## src/rtl/result_collector_if.sv

```systemverilog
// Bundles the nibble input, word output FIFO handshake and status flags of
// result_collector. Build macro RESULT_COLLECTOR_CHECKSUM_EN adds word_csum.
interface result_collector_if #(
    parameter int N       = 64,
    parameter int N_width = 4
);
    localparam int CW = $clog2(N / N_width);

    logic [N_width-1:0] nib_in;
    logic               nib_valid;
    logic [N-1:0]       word_out;
    logic               word_valid;
    logic               word_ready;
    logic [CW-1:0]      nib_count;
    logic               overflow;
    logic               frag_err;
`ifdef RESULT_COLLECTOR_CHECKSUM_EN
    logic [N_width-1:0] word_csum;
`endif

    modport master (
        output nib_in, nib_valid, word_ready,
        input  word_out, word_valid, nib_count, overflow, frag_err
`ifdef RESULT_COLLECTOR_CHECKSUM_EN
        , input word_csum
`endif
    );

    modport slave (
        input  nib_in, nib_valid, word_ready,
        output word_out, word_valid, nib_count, overflow, frag_err
`ifdef RESULT_COLLECTOR_CHECKSUM_EN
        , output word_csum
`endif
    );
endinterface

```

## src/rtl/result_collector.sv

```systemverilog
// Reassembles N_width-bit result nibbles (slot 0 = LSBs) into N-bit words and
// queues completed words in a DEPTH-entry FIFO. A partial word that sees
// TIMEOUT consecutive idle cycles is discarded (frag_err); a word completed
// into a full FIFO without a simultaneous pop is dropped (overflow).
// Optional build macro RESULT_COLLECTOR_CHECKSUM_EN: adds word_csum, the XOR
// of all nibbles of the head word, stored next to it in the FIFO.
//
// state   | meaning
// IDLE    | no word in progress, next nibble goes to slot 0
// COLLECT | partial word held in word_acc, idle-cycle timer running
module result_collector #(
    parameter int N       = 64,
    parameter int N_width = 4,
    parameter int DEPTH   = 2,
    parameter int TIMEOUT = 8
) (
    input logic              clk,
    input logic              rst,
    result_collector_if.slave bus
);
    localparam int SLOTS = N / N_width;
    localparam int CW    = $clog2(SLOTS);
    localparam int AW    = $clog2(DEPTH);
    localparam int TW    = $clog2(TIMEOUT + 1);
    localparam logic [CW-1:0] LAST = CW'(SLOTS - 1);

    typedef enum logic {IDLE, COLLECT} state_t;

    state_t             state, state_next;
    logic [CW-1:0]      nib_count;
    logic [N-1:0]       word_acc;
    logic [N-1:0]       word_asm;
    logic [TW-1:0]      idle_cnt;
    logic               push_req;
    logic               timeout;
    logic               do_push;
    logic               do_pop;
    logic               full;
    logic               empty;
    logic [AW:0]        fill;
    logic [AW-1:0]      rd_ptr;
    logic [AW-1:0]      wr_ptr;
    logic [N-1:0]       mem [DEPTH];
    logic               overflow;
    logic               frag_err;
`ifdef RESULT_COLLECTOR_CHECKSUM_EN
    logic [N_width-1:0] csum_acc;
    logic [N_width-1:0] csum_asm;
    logic [N_width-1:0] csum_mem [DEPTH];
`endif

    // State register.
    always_ff @(posedge clk or negedge rst) begin
        if (!rst) state <= IDLE;
        else      state <= state_next;
    end

    // Next-state: a completed word or an expired idle timer returns to IDLE.
    always_comb begin
        state_next = state;
        case (state)
            IDLE:    if (bus.nib_valid && !push_req) state_next = COLLECT;
            COLLECT: if (push_req || timeout)        state_next = IDLE;
            default: state_next = IDLE;
        endcase
    end

    // Control decode: completion of the last slot and idle timeout.
    always_comb begin
        push_req = bus.nib_valid && (nib_count == LAST);
        timeout  = (state == COLLECT) && !bus.nib_valid && (idle_cnt == '0);
    end

    // Word being built this cycle; a fresh word starts from all zeros so
    // nothing from the previous word leaks into unwritten slots.
    always_comb begin
        word_asm = (state == COLLECT) ? word_acc : '0;
        word_asm[nib_count*N_width +: N_width] = bus.nib_in;
    end

`ifdef RESULT_COLLECTOR_CHECKSUM_EN
    // Running XOR of the nibbles of the word being built.
    always_comb begin
        csum_asm = ((state == COLLECT) ? csum_acc : '0) ^ bus.nib_in;
    end
`endif

    // Slot index, partial word and idle down-counter (reloaded on each nibble).
    always_ff @(posedge clk or negedge rst) begin
        if (!rst) begin
            nib_count <= '0;
            word_acc  <= '0;
            idle_cnt  <= '0;
`ifdef RESULT_COLLECTOR_CHECKSUM_EN
            csum_acc  <= '0;
`endif
        end else if (bus.nib_valid) begin
            word_acc  <= word_asm;
            idle_cnt  <= TW'(TIMEOUT - 1);
            nib_count <= push_req ? '0 : nib_count + 1'b1;
`ifdef RESULT_COLLECTOR_CHECKSUM_EN
            csum_acc  <= csum_asm;
`endif
        end else if (timeout) begin
            nib_count <= '0;
        end else if (state == COLLECT) begin
            idle_cnt  <= idle_cnt - 1'b1;
        end
    end

    always_comb begin
        empty   = (fill == '0);
        full    = (fill == (AW+1)'(DEPTH));
        do_pop  = !empty && bus.word_ready;
        do_push = push_req && (!full || do_pop);
    end

    // FIFO pointers, occupancy and sticky error flags.
    always_ff @(posedge clk or negedge rst) begin
        if (!rst) begin
            rd_ptr   <= '0;
            wr_ptr   <= '0;
            fill     <= '0;
            overflow <= 1'b0;
            frag_err <= 1'b0;
        end else begin
            if (do_push) wr_ptr <= wr_ptr + 1'b1;
            if (do_pop)  rd_ptr <= rd_ptr + 1'b1;
            case ({do_push, do_pop})
                2'b10:   fill <= fill + 1'b1;
                2'b01:   fill <= fill - 1'b1;
                default: fill <= fill;
            endcase
            if (push_req && !do_push) overflow <= 1'b1;
            if (timeout)              frag_err <= 1'b1;
        end
    end

    // FIFO storage; contents are only visible through the occupancy mask.
    always_ff @(posedge clk) begin
        if (do_push) begin
            mem[wr_ptr] <= word_asm;
`ifdef RESULT_COLLECTOR_CHECKSUM_EN
            csum_mem[wr_ptr] <= csum_asm;
`endif
        end
    end

    assign bus.word_valid = !empty;
    assign bus.word_out   = empty ? '0 : mem[rd_ptr];
    assign bus.nib_count  = nib_count;
    assign bus.overflow   = overflow;
    assign bus.frag_err   = frag_err;
`ifdef RESULT_COLLECTOR_CHECKSUM_EN
    assign bus.word_csum  = empty ? '0 : csum_mem[rd_ptr];
`endif
endmodule

```

## src/flat_wrapper.sv

```systemverilog
// flat-port wrapper written by rule: the top's interface ports become plain ports
module result_collector_flat 
#(
    parameter int N       = 64,
    parameter int N_width = 4,
    parameter int DEPTH   = 2,
    parameter int TIMEOUT = 8
)
  (clk, rst, bus_nib_in, bus_nib_valid, bus_word_ready, bus_word_out, bus_word_valid, bus_nib_count, bus_overflow, bus_frag_err);
  result_collector_if #(.N(N), .N_width(N_width)) bus_i ();
  input logic clk;
  input logic rst;
  input wire logic [$bits(bus_i.nib_in)-1:0] bus_nib_in;
  input wire logic [$bits(bus_i.nib_valid)-1:0] bus_nib_valid;
  input wire logic [$bits(bus_i.word_ready)-1:0] bus_word_ready;
  output wire logic [$bits(bus_i.word_out)-1:0] bus_word_out;
  output wire logic [$bits(bus_i.word_valid)-1:0] bus_word_valid;
  output wire logic [$bits(bus_i.nib_count)-1:0] bus_nib_count;
  output wire logic [$bits(bus_i.overflow)-1:0] bus_overflow;
  output wire logic [$bits(bus_i.frag_err)-1:0] bus_frag_err;
  assign bus_i.nib_in = bus_nib_in;
  assign bus_i.nib_valid = bus_nib_valid;
  assign bus_i.word_ready = bus_word_ready;
  assign bus_word_out = bus_i.word_out;
  assign bus_word_valid = bus_i.word_valid;
  assign bus_nib_count = bus_i.nib_count;
  assign bus_overflow = bus_i.overflow;
  assign bus_frag_err = bus_i.frag_err;
  result_collector #(.N(N), .N_width(N_width), .DEPTH(DEPTH), .TIMEOUT(TIMEOUT)) u_core (.clk(clk), .rst(rst), .bus(bus_i));
endmodule
```

## config.mk

```make
export PLATFORM = ihp-sg13g2
export DESIGN_NAME = result_collector_flat
export DESIGN_NICKNAME = d
export VERILOG_FILES = /design/src/rtl/result_collector_if.sv /design/src/rtl/result_collector.sv /design/src/flat_wrapper.sv
export SDC_FILE = /design/constraint.sdc
export NUM_CORES = 1
export LEC_CHECK = 0
export BUFFER_PORTS_ARGS = -buffer_cell sg13g2_buf_2
export CAP_MARGIN = 20
export CORE_UTILIZATION = 28
export DETAILED_ROUTE_END_ITERATION = 7
export PLACE_DENSITY = 0.47
export SETUP_SLACK_MARGIN = 0.3
export SKIP_LAST_GASP = 1
export SYNTH_ARGS = -nofsm -noshare
export SYNTH_HDL_FRONTEND = slang
export SYNTH_SLANG_ARGS = --single-unit
```

## constraint.sdc

```tcl
create_clock -name clk -period 3.15 [get_ports clk]
set_clock_uncertainty 0.2 [all_clocks]
set_input_delay 0.1575 -clock clk [delete_from_list [all_inputs] [get_ports clk]]
set_output_delay 0.1575 -clock clk [all_outputs]
set_load 0.01 [all_outputs]
```

==> results of run 1 <==
-- critical path, stage by stage, from the launching register on --
cell	delay (ns)
dfrbpq_1	0.25
and4_1	0.29
nand2_2	0.15
nor3_2	0.29
buf_2	0.24
buf_1	0.25
mux2_1	0.21
-- layout by cell type (no fill, tap or decap) --
cell type | netlist | routed
a21o_1 | 72 | 72
a21oi_1 | 68 | 68
a221oi_1 | 1 | 1
a22oi_1 | 2 | 2
and2_1 | 51 | 51
and4_1 | 2 | 2
buf_1 | 52 | 112
buf_16 | 5 | 28
buf_2 | 17 | 81
buf_4 | 1 | 2
buf_8 | 10 | 5
dfrbpq_1 | 207 | 207
dlygate4sd3_1 | 0 | 4
inv_1 | 20 | 21
mux2_1 | 176 | 176
nand2_1 | 107 | 107
nand2_2 | 1 | 1
nand2b_1 | 69 | 69
nand3_1 | 10 | 10
nand3b_1 | 1 | 1
nand4_1 | 2 | 2
nor2_1 | 65 | 65
nor2b_1 | 4 | 4
nor3_1 | 4 | 4
nor3_2 | 2 | 2
nor4_2 | 1 | 1
o21ai_1 | 36 | 36
or2_1 | 2 | 2
or3_1 | 1 | 1
or4_1 | 1 | 1
tiehi | 1 | 128
xnor2_1 | 1 | 1
xor2_1 | 1 | 1
-- kinds of logic after synthesis --
family | share of synthesized area
other cells | 0.000381
mux | 0.168
flops | 0.532
buf+inv | 0.0587
simple gates | 0.140
compound gates | 0.0994
xor+xnor | 0.00152
-- power groups by stage --
| stage | combinational [mW] | clock [mW] | sequential, mW |
|---|---|---|---|
| final | 1.59 | 2.19 | 4.62 |
| after global routing | 1.79 | 2.32 | 4.67 |
| after detailed placement | 1.61 | 0 | 4.66 |
| after global placement | 1.61 | 0 | 4.65 |
| after floorplan | 1.24 | 0 | 4.56 |
| after CTS | 1.62 | 2.23 | 4.63 |
-- area by class of cell --
cell class / count / share of cell area
flip-flops and latches: 207 / 0.461
multi-input cells: 680 / 0.354
repair buffers: 199 / 0.0746
clock buffers: 33 / 0.0631
tie cells: 128 / 0.0422
inverters: 20 / 0.00495
clock inverters: 1 / 0.000247
-- through the flow --
| step | utilization | hold slack (ns) |
|---|---|---|
| global route | 0.329 | 0.0584 |
| finish | 0.329 | 0.0554 |
| global placement | 0.307 | 0.0714 |
| CTS | 0.329 | 0.0526 |
| floorplan | - | 0.0545 |
| detailed placement | 0.307 | 0.0758 |
-- sequential cells by signal (all words and copies together) (netlist names) --
signal                flops
u_core.bus.frag_err       1
u_core.state              1
u_core.word_acc          64
u_core.fill               2
u_core.mem              128
u_core.bus.nib_count      4
u_core.wr_ptr             1
u_core.idle_cnt           4
u_core.bus.overflow       1
u_core.rd_ptr             1
-- layer usage --
layer   vias up  share of wire  GRT usage
Metal1     3922              -          -
Metal2     3326           0.51      0.128
Metal3       55           0.48     0.0970
Metal4        0         0.0088   0.000146
Metal5        -              0          0
-- worst min-delay path by stage --
stage / depth (start not counted) / slack, ns / to
3_5_place_dp: 2 / 0.08 / u_core.word_acc[61]
6_report: 3 / 0.06 / u_core.word_acc[60]
4_1_cts: 3 / 0.05 / u_core.word_acc[60]
5_1_grt: 3 / 0.06 / u_core.word_acc[60]
2_1_floorplan: 0 / 0.05 / u_core.bus.frag_err
3_3_place_gp: 2 / 0.07 / u_core.word_acc[61]
-- synth_stat cells (10+ instances only) --
cell type / count / share of area
o21ai_1: 36 / 0.017
and2_1: 51 / 0.024
buf_8: 10 / 0.012
buf_2: 17 / 0.0081
inv_1: 20 / 0.0057
nand3_1: 10 / 0.0048
dfrbpq_1: 207 / 0.53
nand2b_1: 69 / 0.033
nor2_1: 65 / 0.025
a21o_1: 72 / 0.048
buf_1: 52 / 0.020
a21oi_1: 68 / 0.032
nand2_1: 107 / 0.041
mux2_1: 176 / 0.17
-- repair_timing --
item,in CTS,in global routing
resized for setup,0,0
hold buffers,4,0
hold endpoints to repair,11,0
==> key figures, run 1 <==
Power
  • Sw Pwr: 1.78 mW
  • Internal power: 6.62 mW
  • Net Sw Frac: 0.211
  • Pwr dens: 382 mW/mm^2
  • Comb pwr share: 0.189
  • Final Total Pwr: 8.40 mW
  • Maximum vdd drop: 8.83 mV
  • LEAKAGE: 2900 nW
  • Clk pwr share: 0.261
  • Sequential fraction of design power: 0.550

Floorplan
  • Initial core utilization: 0.285
  • Die span in x: 296 microns
  • Die span in y: 296 microns
  • Rows: 68
  • IO Count: 79
  • Die footprint: 0.0875 sq mm
  • Core area: 0.0669 sq mm
  • Tap cell count: 0

Timing
  • Final setup fails: 0
  • Worst-Margin Slew: 0.394 ns
  • Rel. slew slack: 0.843
  • Setup TNS: 0 ns
  • Final hold vios: 0
  • RSZ-0062 raised after global routing: false
  • Final worst slack: 1.14 ns
  • Slew Viols, Final: 0
  • Crit share post-route: 0.640
  • Tmin final: 2.01 ns
  • Fmax: 496 MHz
  • Max-fanout violation count: 0

Routing
  • Drt drc: 0
  • WL per Instance: 29.5 microns
  • Detailed Routing Iterations Pass 1: 5
  • Routed vias: 7303
  • WL Metal2: 19100 microns
  • Routed wl Metal4: 330 microns
  • Via-per-instance ratio: 5.76
  • Initial drt markers: 217
  • Metal3 WL post-DR: 17900 microns
  • WL final: 37400 microns
  • Remaining antenna violation count: 0

Setup path
  • Type of origin of the critical path: flip-flop
  • Worst R2R End: u_core.mem[0][22]
  • Worst-path fanout max: 8
  • Req. time, crit path: 3.14 ns
  • WS Path Type: reg -> reg
  • CP endpoint: u_core.mem[0][22]
  • RR Startpoint: u_core.bus.nib_count[3]
  • Cells on worst reg2reg path: 6
  • CP endpoint kind: flip-flop
  • Reg2Reg Setup Slack: 1.14 ns
  • Crit path DAT: 2.00 ns
  • Crit path launch: u_core.bus.nib_count[3]

Final layout
  • Seq. cell area: 0.0101 sq mm
  • Finished Cell Area: 0.0220 sq mm
  • Post-route insts no fill: 1268
  • Multi-input logic area: 0.00779 sq mm
  • Layout cell share with drive strength beyond 1: 0.0946
  • Area grow syn2layout: 15.5%
  • Nets: 1275
  • ANT cells: 0
  • Fillers: 4351

Min path
  • Type of the worst min-delay path: in -> reg
  • Hold path startpoint: bus_nib_in[0]

Outcome
  • Status: complete, no violations

Clock tree
  • Root buffer cell: buf_8
  • # Post-CTS Setup Buffers: 0
  • Cts bufs inserted: 31
  • CTS tree: built
  • Worst skew pair latency: 0.31 ns
  • # clock sinks: 207
  • H-tree depth: 2
  • CTS Buffer Depth: 3
  • Clock transition at path regs: 0.03 ns

Place
  • Post-DP Area: 0.0205 sq mm
  • Port Buffers: 78
  • Placement Setup Slack: 1.10 ns
  • Cells after DPL: 1230
  • HPWL after DPL: 28200 microns
  • Gpl congestion: 0.466

Synth
  • Syn_area_per_cell: 19.2 sq um
  • Sequential fraction of the synthesis area: 0.532
  • Most used DFF post-synth: dfrbpq_1
  • Yosys cell types: 32
  • YS warnings: 1
  • Synth Register Bits: 207
  • Post-synthesis cell count: 993
  • Cell Area, Synth: 0.0191 sq mm

GRT
  • Total gr overflow: 0
  • Vias in the first global route: 8025
  • Pin count of the biggest net entering global routing: 9
  • Initial antenna violation count: 0
  • GRT Util Overall: 0.0556
  • First-pass GRT wire length: 57000 microns

Job
  • Number of max-cap violations: 0
No activity file was read; power rests on OpenSTA's default activity.
==> run 2, diff against run 1 <==
Settings changed: PLACE_DENSITY 0.47 to 0.48.
Clock period 3.15 ns to 1.8 ns, I/O delays scaled along.
==> run 2 against run 1 <==
Global-route usage about the same. Clock-buffer cell count unchanged. Utilization increased by 1.3 points. Critical path type unchanged. Critical endpoint is now u_core.mem[0][51]. Largest cell class unchanged. Largest power group unchanged.
==> key figures, run 2 (synthesized netlist as in run 1, its figures left out) <==
Outcome
  • Status: complete, no violations (unchanged)

Power
  • Comb pwr share: 0.203 (was 0.189)
  • Sw Pwr: 3.12 mW (was 1.78 mW)
  • LEAKAGE: 2870 nW (was 2900 nW)
  • Clk pwr share: 0.256 (was 0.261)
  • Pwr dens: 651 mW/mm^2 (was 382 mW/mm^2)
  • Internal power: 11.8 mW (was 6.62 mW)
  • Sequential fraction of design power: 0.541 (was 0.550)
  • Net Sw Frac: 0.210 (was 0.211)
  • Maximum vdd drop: 9.51 mV (was 8.83 mV)

Timing
  • Final hold vios: 0 (unchanged)
  • Worst-Margin Slew: 0.302 ns (was 0.394 ns)
  • Crit share post-route: 0.813 (was 0.640)
  • Setup TNS: 0 ns (unchanged)
  • Final setup fails: 0 (unchanged)
  • Slew Viols, Final: 0 (unchanged)
  • Rel. slew slack: 0.879 (was 0.843)
  • Max-fanout violation count: 0 (unchanged)
  • Tmin final: 1.46 ns (was 2.01 ns)
  • Final worst slack: 0.337 ns (was 1.14 ns)
  • Fmax: 683 MHz (was 496 MHz)
  • RSZ-0062 raised after global routing: true (was false)

Setup path
  • Crit path DAT: 1.45 ns (was 2.00 ns)
  • Worst-path fanout max: 8 (unchanged)
  • Type of origin of the critical path: flip-flop (unchanged)
  • CP endpoint kind: flip-flop (unchanged)
  • Req. time, crit path: 1.78 ns (was 3.14 ns)
  • WS Path Type: reg -> reg (unchanged)

Place
  • Gpl congestion: 0.474 (was 0.466)
  • Port Buffers: 78 (unchanged)
  • Cells after DPL: 1267 (was 1230)
  • Placement Setup Slack: 0.213 ns (was 1.10 ns)
  • HPWL after DPL: 28400 microns (was 28200 microns)

Final layout
  • Post-route insts no fill: 1326 (was 1268)
  • Post-layout util: 0.342 (was 0.329)
  • Biggest register: u_core.mem (unchanged)
  • Area grow syn2layout: 19.9% (was 15.5%)
  • Nets: 1333 (was 1275)
  • Most common cell after layout, fill and taps aside: dfrbpq_1 (unchanged)
  • Max reg flops: 128 (unchanged)
  • Fillers: 4321 (was 4351)
  • Layout cell share with drive strength beyond 1: 0.146 (was 0.0946)
  • ANT cells: 0 (unchanged)
  • Largest regs: u_core.mem x128, u_core.word_acc x64 (unchanged)
  • Commonest non-fill, non-tap cells in the layout: dfrbpq_1, mux2_1, tiehi (unchanged)

Floorplan
  • IO Count: 79 (unchanged)
  • Rows: 68 (unchanged)
  • Die footprint: 0.0875 sq mm (unchanged)
  • Die span in y: 296 microns (unchanged)
  • Initial core utilization: 0.285 (unchanged)
  • Tap cell count: 0 (unchanged)
  • Core area: 0.0669 sq mm (unchanged)
  • Die span in x: 296 microns (unchanged)

Clock tree
  • Cts bufs inserted: 31 (unchanged)
  • Worst skew pair latency: 0.30 ns (was 0.31 ns)
  • # clock sinks: 207 (unchanged)
  • Root buffer cell: buf_8 (unchanged)
  • Clock transition at path regs: 0.03 ns (about the same)
  • H-tree depth: 2 (unchanged)
  • CTS tree: built (unchanged)
  • CTS Buffer Depth: 3 (unchanged)

Routing
  • Initial drt markers: 300 (was 217)
  • Via-per-instance ratio: 5.63 (was 5.76)
  • WL final: 38100 microns (was 37400 microns)
  • WL per Instance: 28.7 microns (was 29.5 microns)
  • Remaining antenna violation count: 0 (unchanged)
  • Detailed Routing Iterations Pass 1: 4 (was 5)
  • Routed vias: 7460 (was 7303)
  • Drt drc: 0 (unchanged)

Min path
  • Type of the worst min-delay path: in -> reg (unchanged)

Job
  • Number of max-cap violations: 0 (unchanged)

GRT
  • Total gr overflow: 0 (unchanged)
  • Vias in the first global route: 8140 (was 8025)
  • Pin count of the biggest net entering global routing: 9 (unchanged)
  • Initial antenna violation count: 0 (unchanged)
  • GRT Util Overall: 0.0556 (about the same)
  • First-pass GRT wire length: 57100 microns (was 57000 microns)
-- run 2: cell count changes in the layout (fill, tap and decap cells not counted), moves of 4 or more --
cell / delta
nor2b_1: -4
buf_2: +42
buf_8: +10
nor2b_2: +4
buf_4: +6
buf_1: -4
-- run 2: final timing paths --
| kind | endpoint | slack [ns] | cells after the start | from |
|---|---|---|---|---|
| setup / recovery | u_core.mem[0][51] | 0.34 | 7 | u_core.bus.nib_count[0] |
| min in group asynchronous | u_core.word_acc[41] | 0.19 | 2 | rst |
| hold reg to reg | u_core.word_acc[2] | 0.08 | 2 | u_core.word_acc[2] |
| hold / removal | u_core.mem[0][3] | 0.04 | 4 | bus_nib_in[3] |
| setup reg to reg | u_core.mem[0][51] | 0.34 | 7 | u_core.bus.nib_count[0] |
| max in group asynchronous | u_core.word_acc[59] | 0.67 | 4 | rst |
-- run 2: stage by stage --
stage	total power [mW]	hold WS, ns	area (sq um)
2_1_floorplan	10.2	-0.0130	20000
3_3_place_gp	11.0	0.0727	20900
3_5_place_dp	11.0	0.0781	20900
6_report	14.9	0.0383	22900
5_1_grt	15.5	0.0584	22900
4_1_cts	14.9	0.0442	22500
-- run 2: timing repair --
action | 4_1_cts | 5_1_grt
setup endpoints to repair | 216 | 206
pin swaps | 6 | 8
gates cloned | 0 | 0
endpoints found under the hold margin | 14 | 0
setup buffers | 5 | 14
gates resized for setup | 25 | 44
hold buffers | 6 | 0
-- run 2: final cells by class --
class                   instances  area (sq um)  share of cell area
clock inverters                 1          5.44            0.000238
repair buffers                257          2440               0.107
inverters                      20           109             0.00476
multi-input cells             680          7830               0.343
clock buffers                  33          1390              0.0607
tie cells                     128           929              0.0407
flip-flops and latches        207         10100               0.444
-- run 2: worst max-delay path, stage by stage (launching register included) --
cell and delay [ns]:
dfrbpq_2 0.19, and4_1 0.20, nand2_2 0.09, nor3_2 0.19, buf_2 0.15, buf_16 0.09, buf_2 0.08, mux2_1 0.16
-- run 2: power by group through the flow --
stage | Combinational [mW] | Clock, mW | Sequential (mW)
6_report | 3.01 | 3.81 | 8.05
5_1_grt | 3.36 | 4.03 | 8.13
4_1_cts | 2.99 | 3.87 | 8.05
3_5_place_dp | 2.92 | 0 | 8.11
3_3_place_gp | 2.91 | 0 | 8.10
2_1_floorplan | 2.17 | 0 | 7.98
-- run 2: layer usage --
layer,routed length (microns),part of all wire,track usage
Metal2,19800,0.52,0.127
Metal5,0,0,0
Metal3,18100,0.47,0.0975
Metal4,296,0.0078,0.000291
==> run 3, diff against run 2 <==
Settings changed: ABC_AREA set to 1, PLACE_DENSITY 0.48 to 0.47.
Clock period 1.8 ns to 1.45 ns, I/O delays scaled along.
==> run 3 against run 2 <==
The flow now finishes with violations (hold timing). Sequential power grew 40%. Critical path depth grew 5. Power increased by 67%. Critical endpoint is now u_core.wr_ptr. Largest cell class unchanged. Via count is 28% higher. Die area is 1.3% higher. Sequential share of layout area shrank 7.7 points. Highest routed layer is now Metal5. Global-route usage is 0.88 points higher. Sequential cell count stayed put.
==> key figures, run 3 <==
Power
  • LEAKAGE: 2750 nW (was 2870 nW)
  • Pwr dens: 895 mW/mm^2 (was 651 mW/mm^2)
  • Maximum vdd drop: 46.4 mV (was 9.51 mV)

GRT
  • Total gr overflow: 0 (unchanged)
  • Metal3 Use GR: 0.106 (was 0.0975)
  • Initial antenna violation count: 0 (unchanged)
  • First-pass GRT wire length: 67700 microns (was 57100 microns)
  • Vias in the first global route: 9956 (was 8140)
  • GR Util Metal2: 0.154 (was 0.127)
  • Global Route Metal4 Usage: 0.00284 (was 0.000291)
  • Pin count of the biggest net entering global routing: 9 (unchanged)
  • GRT Util Overall: 0.0644 (was 0.0556)
  • GR peak layer: Metal2 (unchanged)

Floorplan
  • Core area: 0.0684 sq mm (was 0.0669 sq mm)
  • Rows: 69 (was 68)
  • IO Count: 79 (unchanged)
  • Die span in y: 298 microns (was 296 microns)
  • Die span in x: 298 microns (was 296 microns)
  • Initial core utilization: 0.283 (was 0.285)
  • Tap cell count: 0 (unchanged)
  • Die footprint: 0.0886 sq mm (was 0.0875 sq mm)

Routing
  • WL per Instance: 25.3 microns (was 28.7 microns)
  • Metal3 WL post-DR: 19800 microns (was 18100 microns)
  • Drt drc: 0 (unchanged)
  • Routed wl Metal4: 1280 microns (was 296 microns)
  • Initial drt markers: 436 (was 300)
  • Routed vias: 9515 (was 7460)
  • Remaining antenna violation count: 0 (unchanged)
  • WL Metal2: 23400 microns (was 19800 microns)
  • Via-per-instance ratio: 5.40 (was 5.63)
  • WL final: 44500 microns (was 38100 microns)
  • Detailed Routing Iterations Pass 1: 4 (unchanged)

Min path
  • Type of the worst min-delay path: in -> reg (unchanged)

Final layout
  • Post-layout util: 0.405 (was 0.342)
  • Post-route insts no fill: 1761 (was 1326)
  • Most common cell after layout, fill and taps aside: nand2_2 (was dfrbpq_1)
  • Area grow syn2layout: 43.3% (was 19.9%)
  • Layout cell share with drive strength beyond 1: 0.372 (was 0.146)
  • Finished Cell Area: 0.0277 sq mm (was 0.0229 sq mm)
  • Max reg flops: 128 (unchanged)
  • Biggest register: u_core.mem (unchanged)
  • Nets: 1768 (was 1333)
  • Commonest non-fill, non-tap cells in the layout: nand2_2, dfrbpq_1, nand2_1 (was dfrbpq_1, mux2_1, tiehi)
  • Multi-input logic area: 0.00845 sq mm (was 0.00783 sq mm)
  • Largest regs: u_core.mem x128, u_core.word_acc x64 (unchanged)
  • Seq. cell area: 0.0102 sq mm (was 0.0101 sq mm)
  • ANT cells: 0 (unchanged)
  • Fillers: 4302 (was 4321)

Timing
  • Final worst slack: 0.00212 ns (was 0.337 ns)
  • Fmax: 691 MHz (was 683 MHz)
  • Final hold vios: 1 (was 0)
  • Tmin final: 1.45 ns (was 1.46 ns)
  • Max-fanout violation count: 0 (unchanged)
  • Final setup fails: 0 (unchanged)
  • Rel. slew slack: 0.889 (was 0.879)
  • Worst Hold Slack: -0.00495 ns (was 0.0383 ns)
  • RSZ-0062 raised after global routing: true (unchanged)
  • Slew Viols, Final: 0 (unchanged)
  • Crit share post-route: 0.999 (was 0.813)
  • Worst-Margin Slew: 0.279 ns (was 0.302 ns)

Synth
  • Synth area leader: dfrbpq_1 (unchanged)
  • Most common library cells after synthesis: nand2_1, dfrbpq_1, o21ai_1 (was dfrbpq_1, mux2_1, nand2_1)
  • Most used DFF post-synth: dfrbpq_1 (unchanged)
  • Syn_area_per_cell: 14.7 sq um (was 19.2 sq um)
  • Sequential fraction of the synthesis area: 0.525 (was 0.532)
  • Cell Area, Synth: 0.0193 sq mm (was 0.0191 sq mm)
  • Top-count cell post-synth: nand2_1 (was dfrbpq_1)
  • YS warnings: 1 (unchanged)
  • Post-synthesis cell count: 1314 (was 993)
  • Area contributors post-synth: dfrbpq_1, nand2_1, o21ai_1, a21oi_1, inv_1 (was dfrbpq_1, mux2_1, a21o_1, nand2_1, nand2b_1)
  • Share of the synthesized area in the top cell type: 0.525 (was 0.532)
  • Synth Register Bits: 207 (unchanged)
  • Yosys cell types: 27 (was 32)

Clock tree
  • # clock sinks: 207 (unchanged)
  • Clock transition at path regs: 0.03 ns (about the same)
  • Worst skew pair latency: 0.30 ns (about the same)
  • Root buffer cell: buf_8 (unchanged)
  • H-tree depth: 2 (unchanged)
  • CTS Buffer Depth: 3 (unchanged)
  • Cts bufs inserted: 31 (unchanged)
  • CTS tree: built (unchanged)

Place
  • Gpl congestion: 0.469 (was 0.474)
  • Placement Setup Slack: -0.119 ns (was 0.213 ns)
  • Port Buffers: 78 (unchanged)
  • Post-DP Area: 0.0218 sq mm (was 0.0209 sq mm)
  • Cells after DPL: 1619 (was 1267)
  • HPWL after DPL: 32100 microns (was 28400 microns)

Setup path
  • CP endpoint kind: flip-flop (unchanged)
  • Worst-path fanout max: 5 (was 8)
  • Req. time, crit path: 1.43 ns (was 1.78 ns)
  • Type of origin of the critical path: flip-flop (unchanged)
  • Reg2Reg Setup Slack: 0.002 ns (was 0.34 ns)
  • WS Path Type: reg -> reg (unchanged)
  • Crit path DAT: 1.43 ns (was 1.45 ns)

Job
  • Number of max-cap violations: 0 (unchanged)

Outcome
  • Status: finished, violations left (was complete, no violations)
  • Violated checks: hold timing
run 3: changes by cell type in the layout (fill, tap and decap cells not counted), moves of 66 or more:
cell	previous run	this run
nand2_2	3	283
o21ai_1	36	140
nand2b_1	68	0
nand2_1	105	171
a21o_1	71	0
inv_1	21	115
mux2_1	176	8
run 3: path summary, 6_finish.rpt:
check / from / endpoint / depth (start not counted)
max: u_core.bus.nib_count[0] / u_core.wr_ptr / 12
min: bus_nib_valid / u_core.state / 6
max reg2reg: u_core.bus.nib_count[0] / u_core.wr_ptr / 12
min reg2reg: u_core.mem[0][6] / u_core.mem[0][6] / 2
max in group asynchronous: rst / u_core.word_acc[59] / 4
min in group asynchronous: rst / u_core.word_acc[25] / 2
run 3: layout make-up:
type / instances / share of cell area
Sequential cell: 207 / 0.367
Multi-Input combinational cell: 868 / 0.305
Timing Repair Buffer: 387 / 0.215
Clock buffer: 33 / 0.0501
Tie cell: 128 / 0.0335
Inverter: 137 / 0.0291
Clock inverter: 1 / 0.000197
run 3: report_power, final:
group | internal [mW] | switching [mW]
clock network | 3.04 | 1.71
logic | 4.27 | 4.49
registers | 10.5 | 0.738
run 3: cells by family after synthesis:
logic type                count (synthesis)  synth area share
and+or+nand+nor                         622             0.254
buffers and inverters                   238             0.101
AOI/OAI and AO/OA                       236             0.111
DFF                                     207             0.525
muxes                                     8           0.00751
xor gates and xnor gates                  2           0.00150
other                                     1          0.000376
run 3: timing repair:
action                                 in CTS  in global routing
hold buffers                               12                  0
pin swaps                                 120                 98
setup buffers                              79                 17
resized for setup                         395                171
endpoints found under the hold margin      53                  0
setup endpoints to repair                 264                268
run 3: per-stage QoR:
step	setup TNS (ns)	power, mW
2_1_floorplan	0	15.0
3_3_place_gp	-4.69	17.4
3_5_place_dp	-3.83	17.5
4_1_cts	0	24.1
5_1_grt	-2.96	26.2
6_report	0	24.8
run 3: critical path: stages (launching register included):
cell and delay, ns:
dfrbpq_2 0.20, nand2_2 0.09, nor4_2 0.15, nand2_2 0.12
buf_1 0.09, buf_1 0.06, buf_1 0.06, buf_1 0.07
buf_1 0.06, buf_1 0.06, buf_1 0.06, nand2_1 0.03
nand2_1 0.06
run 3: layer usage:
metal   vias to the layer above  share of wire
Metal2                     4202           0.53
Metal1                     5151              -
Metal5                        -        0.00054
Metal4                        2          0.029
Metal3                      160           0.44
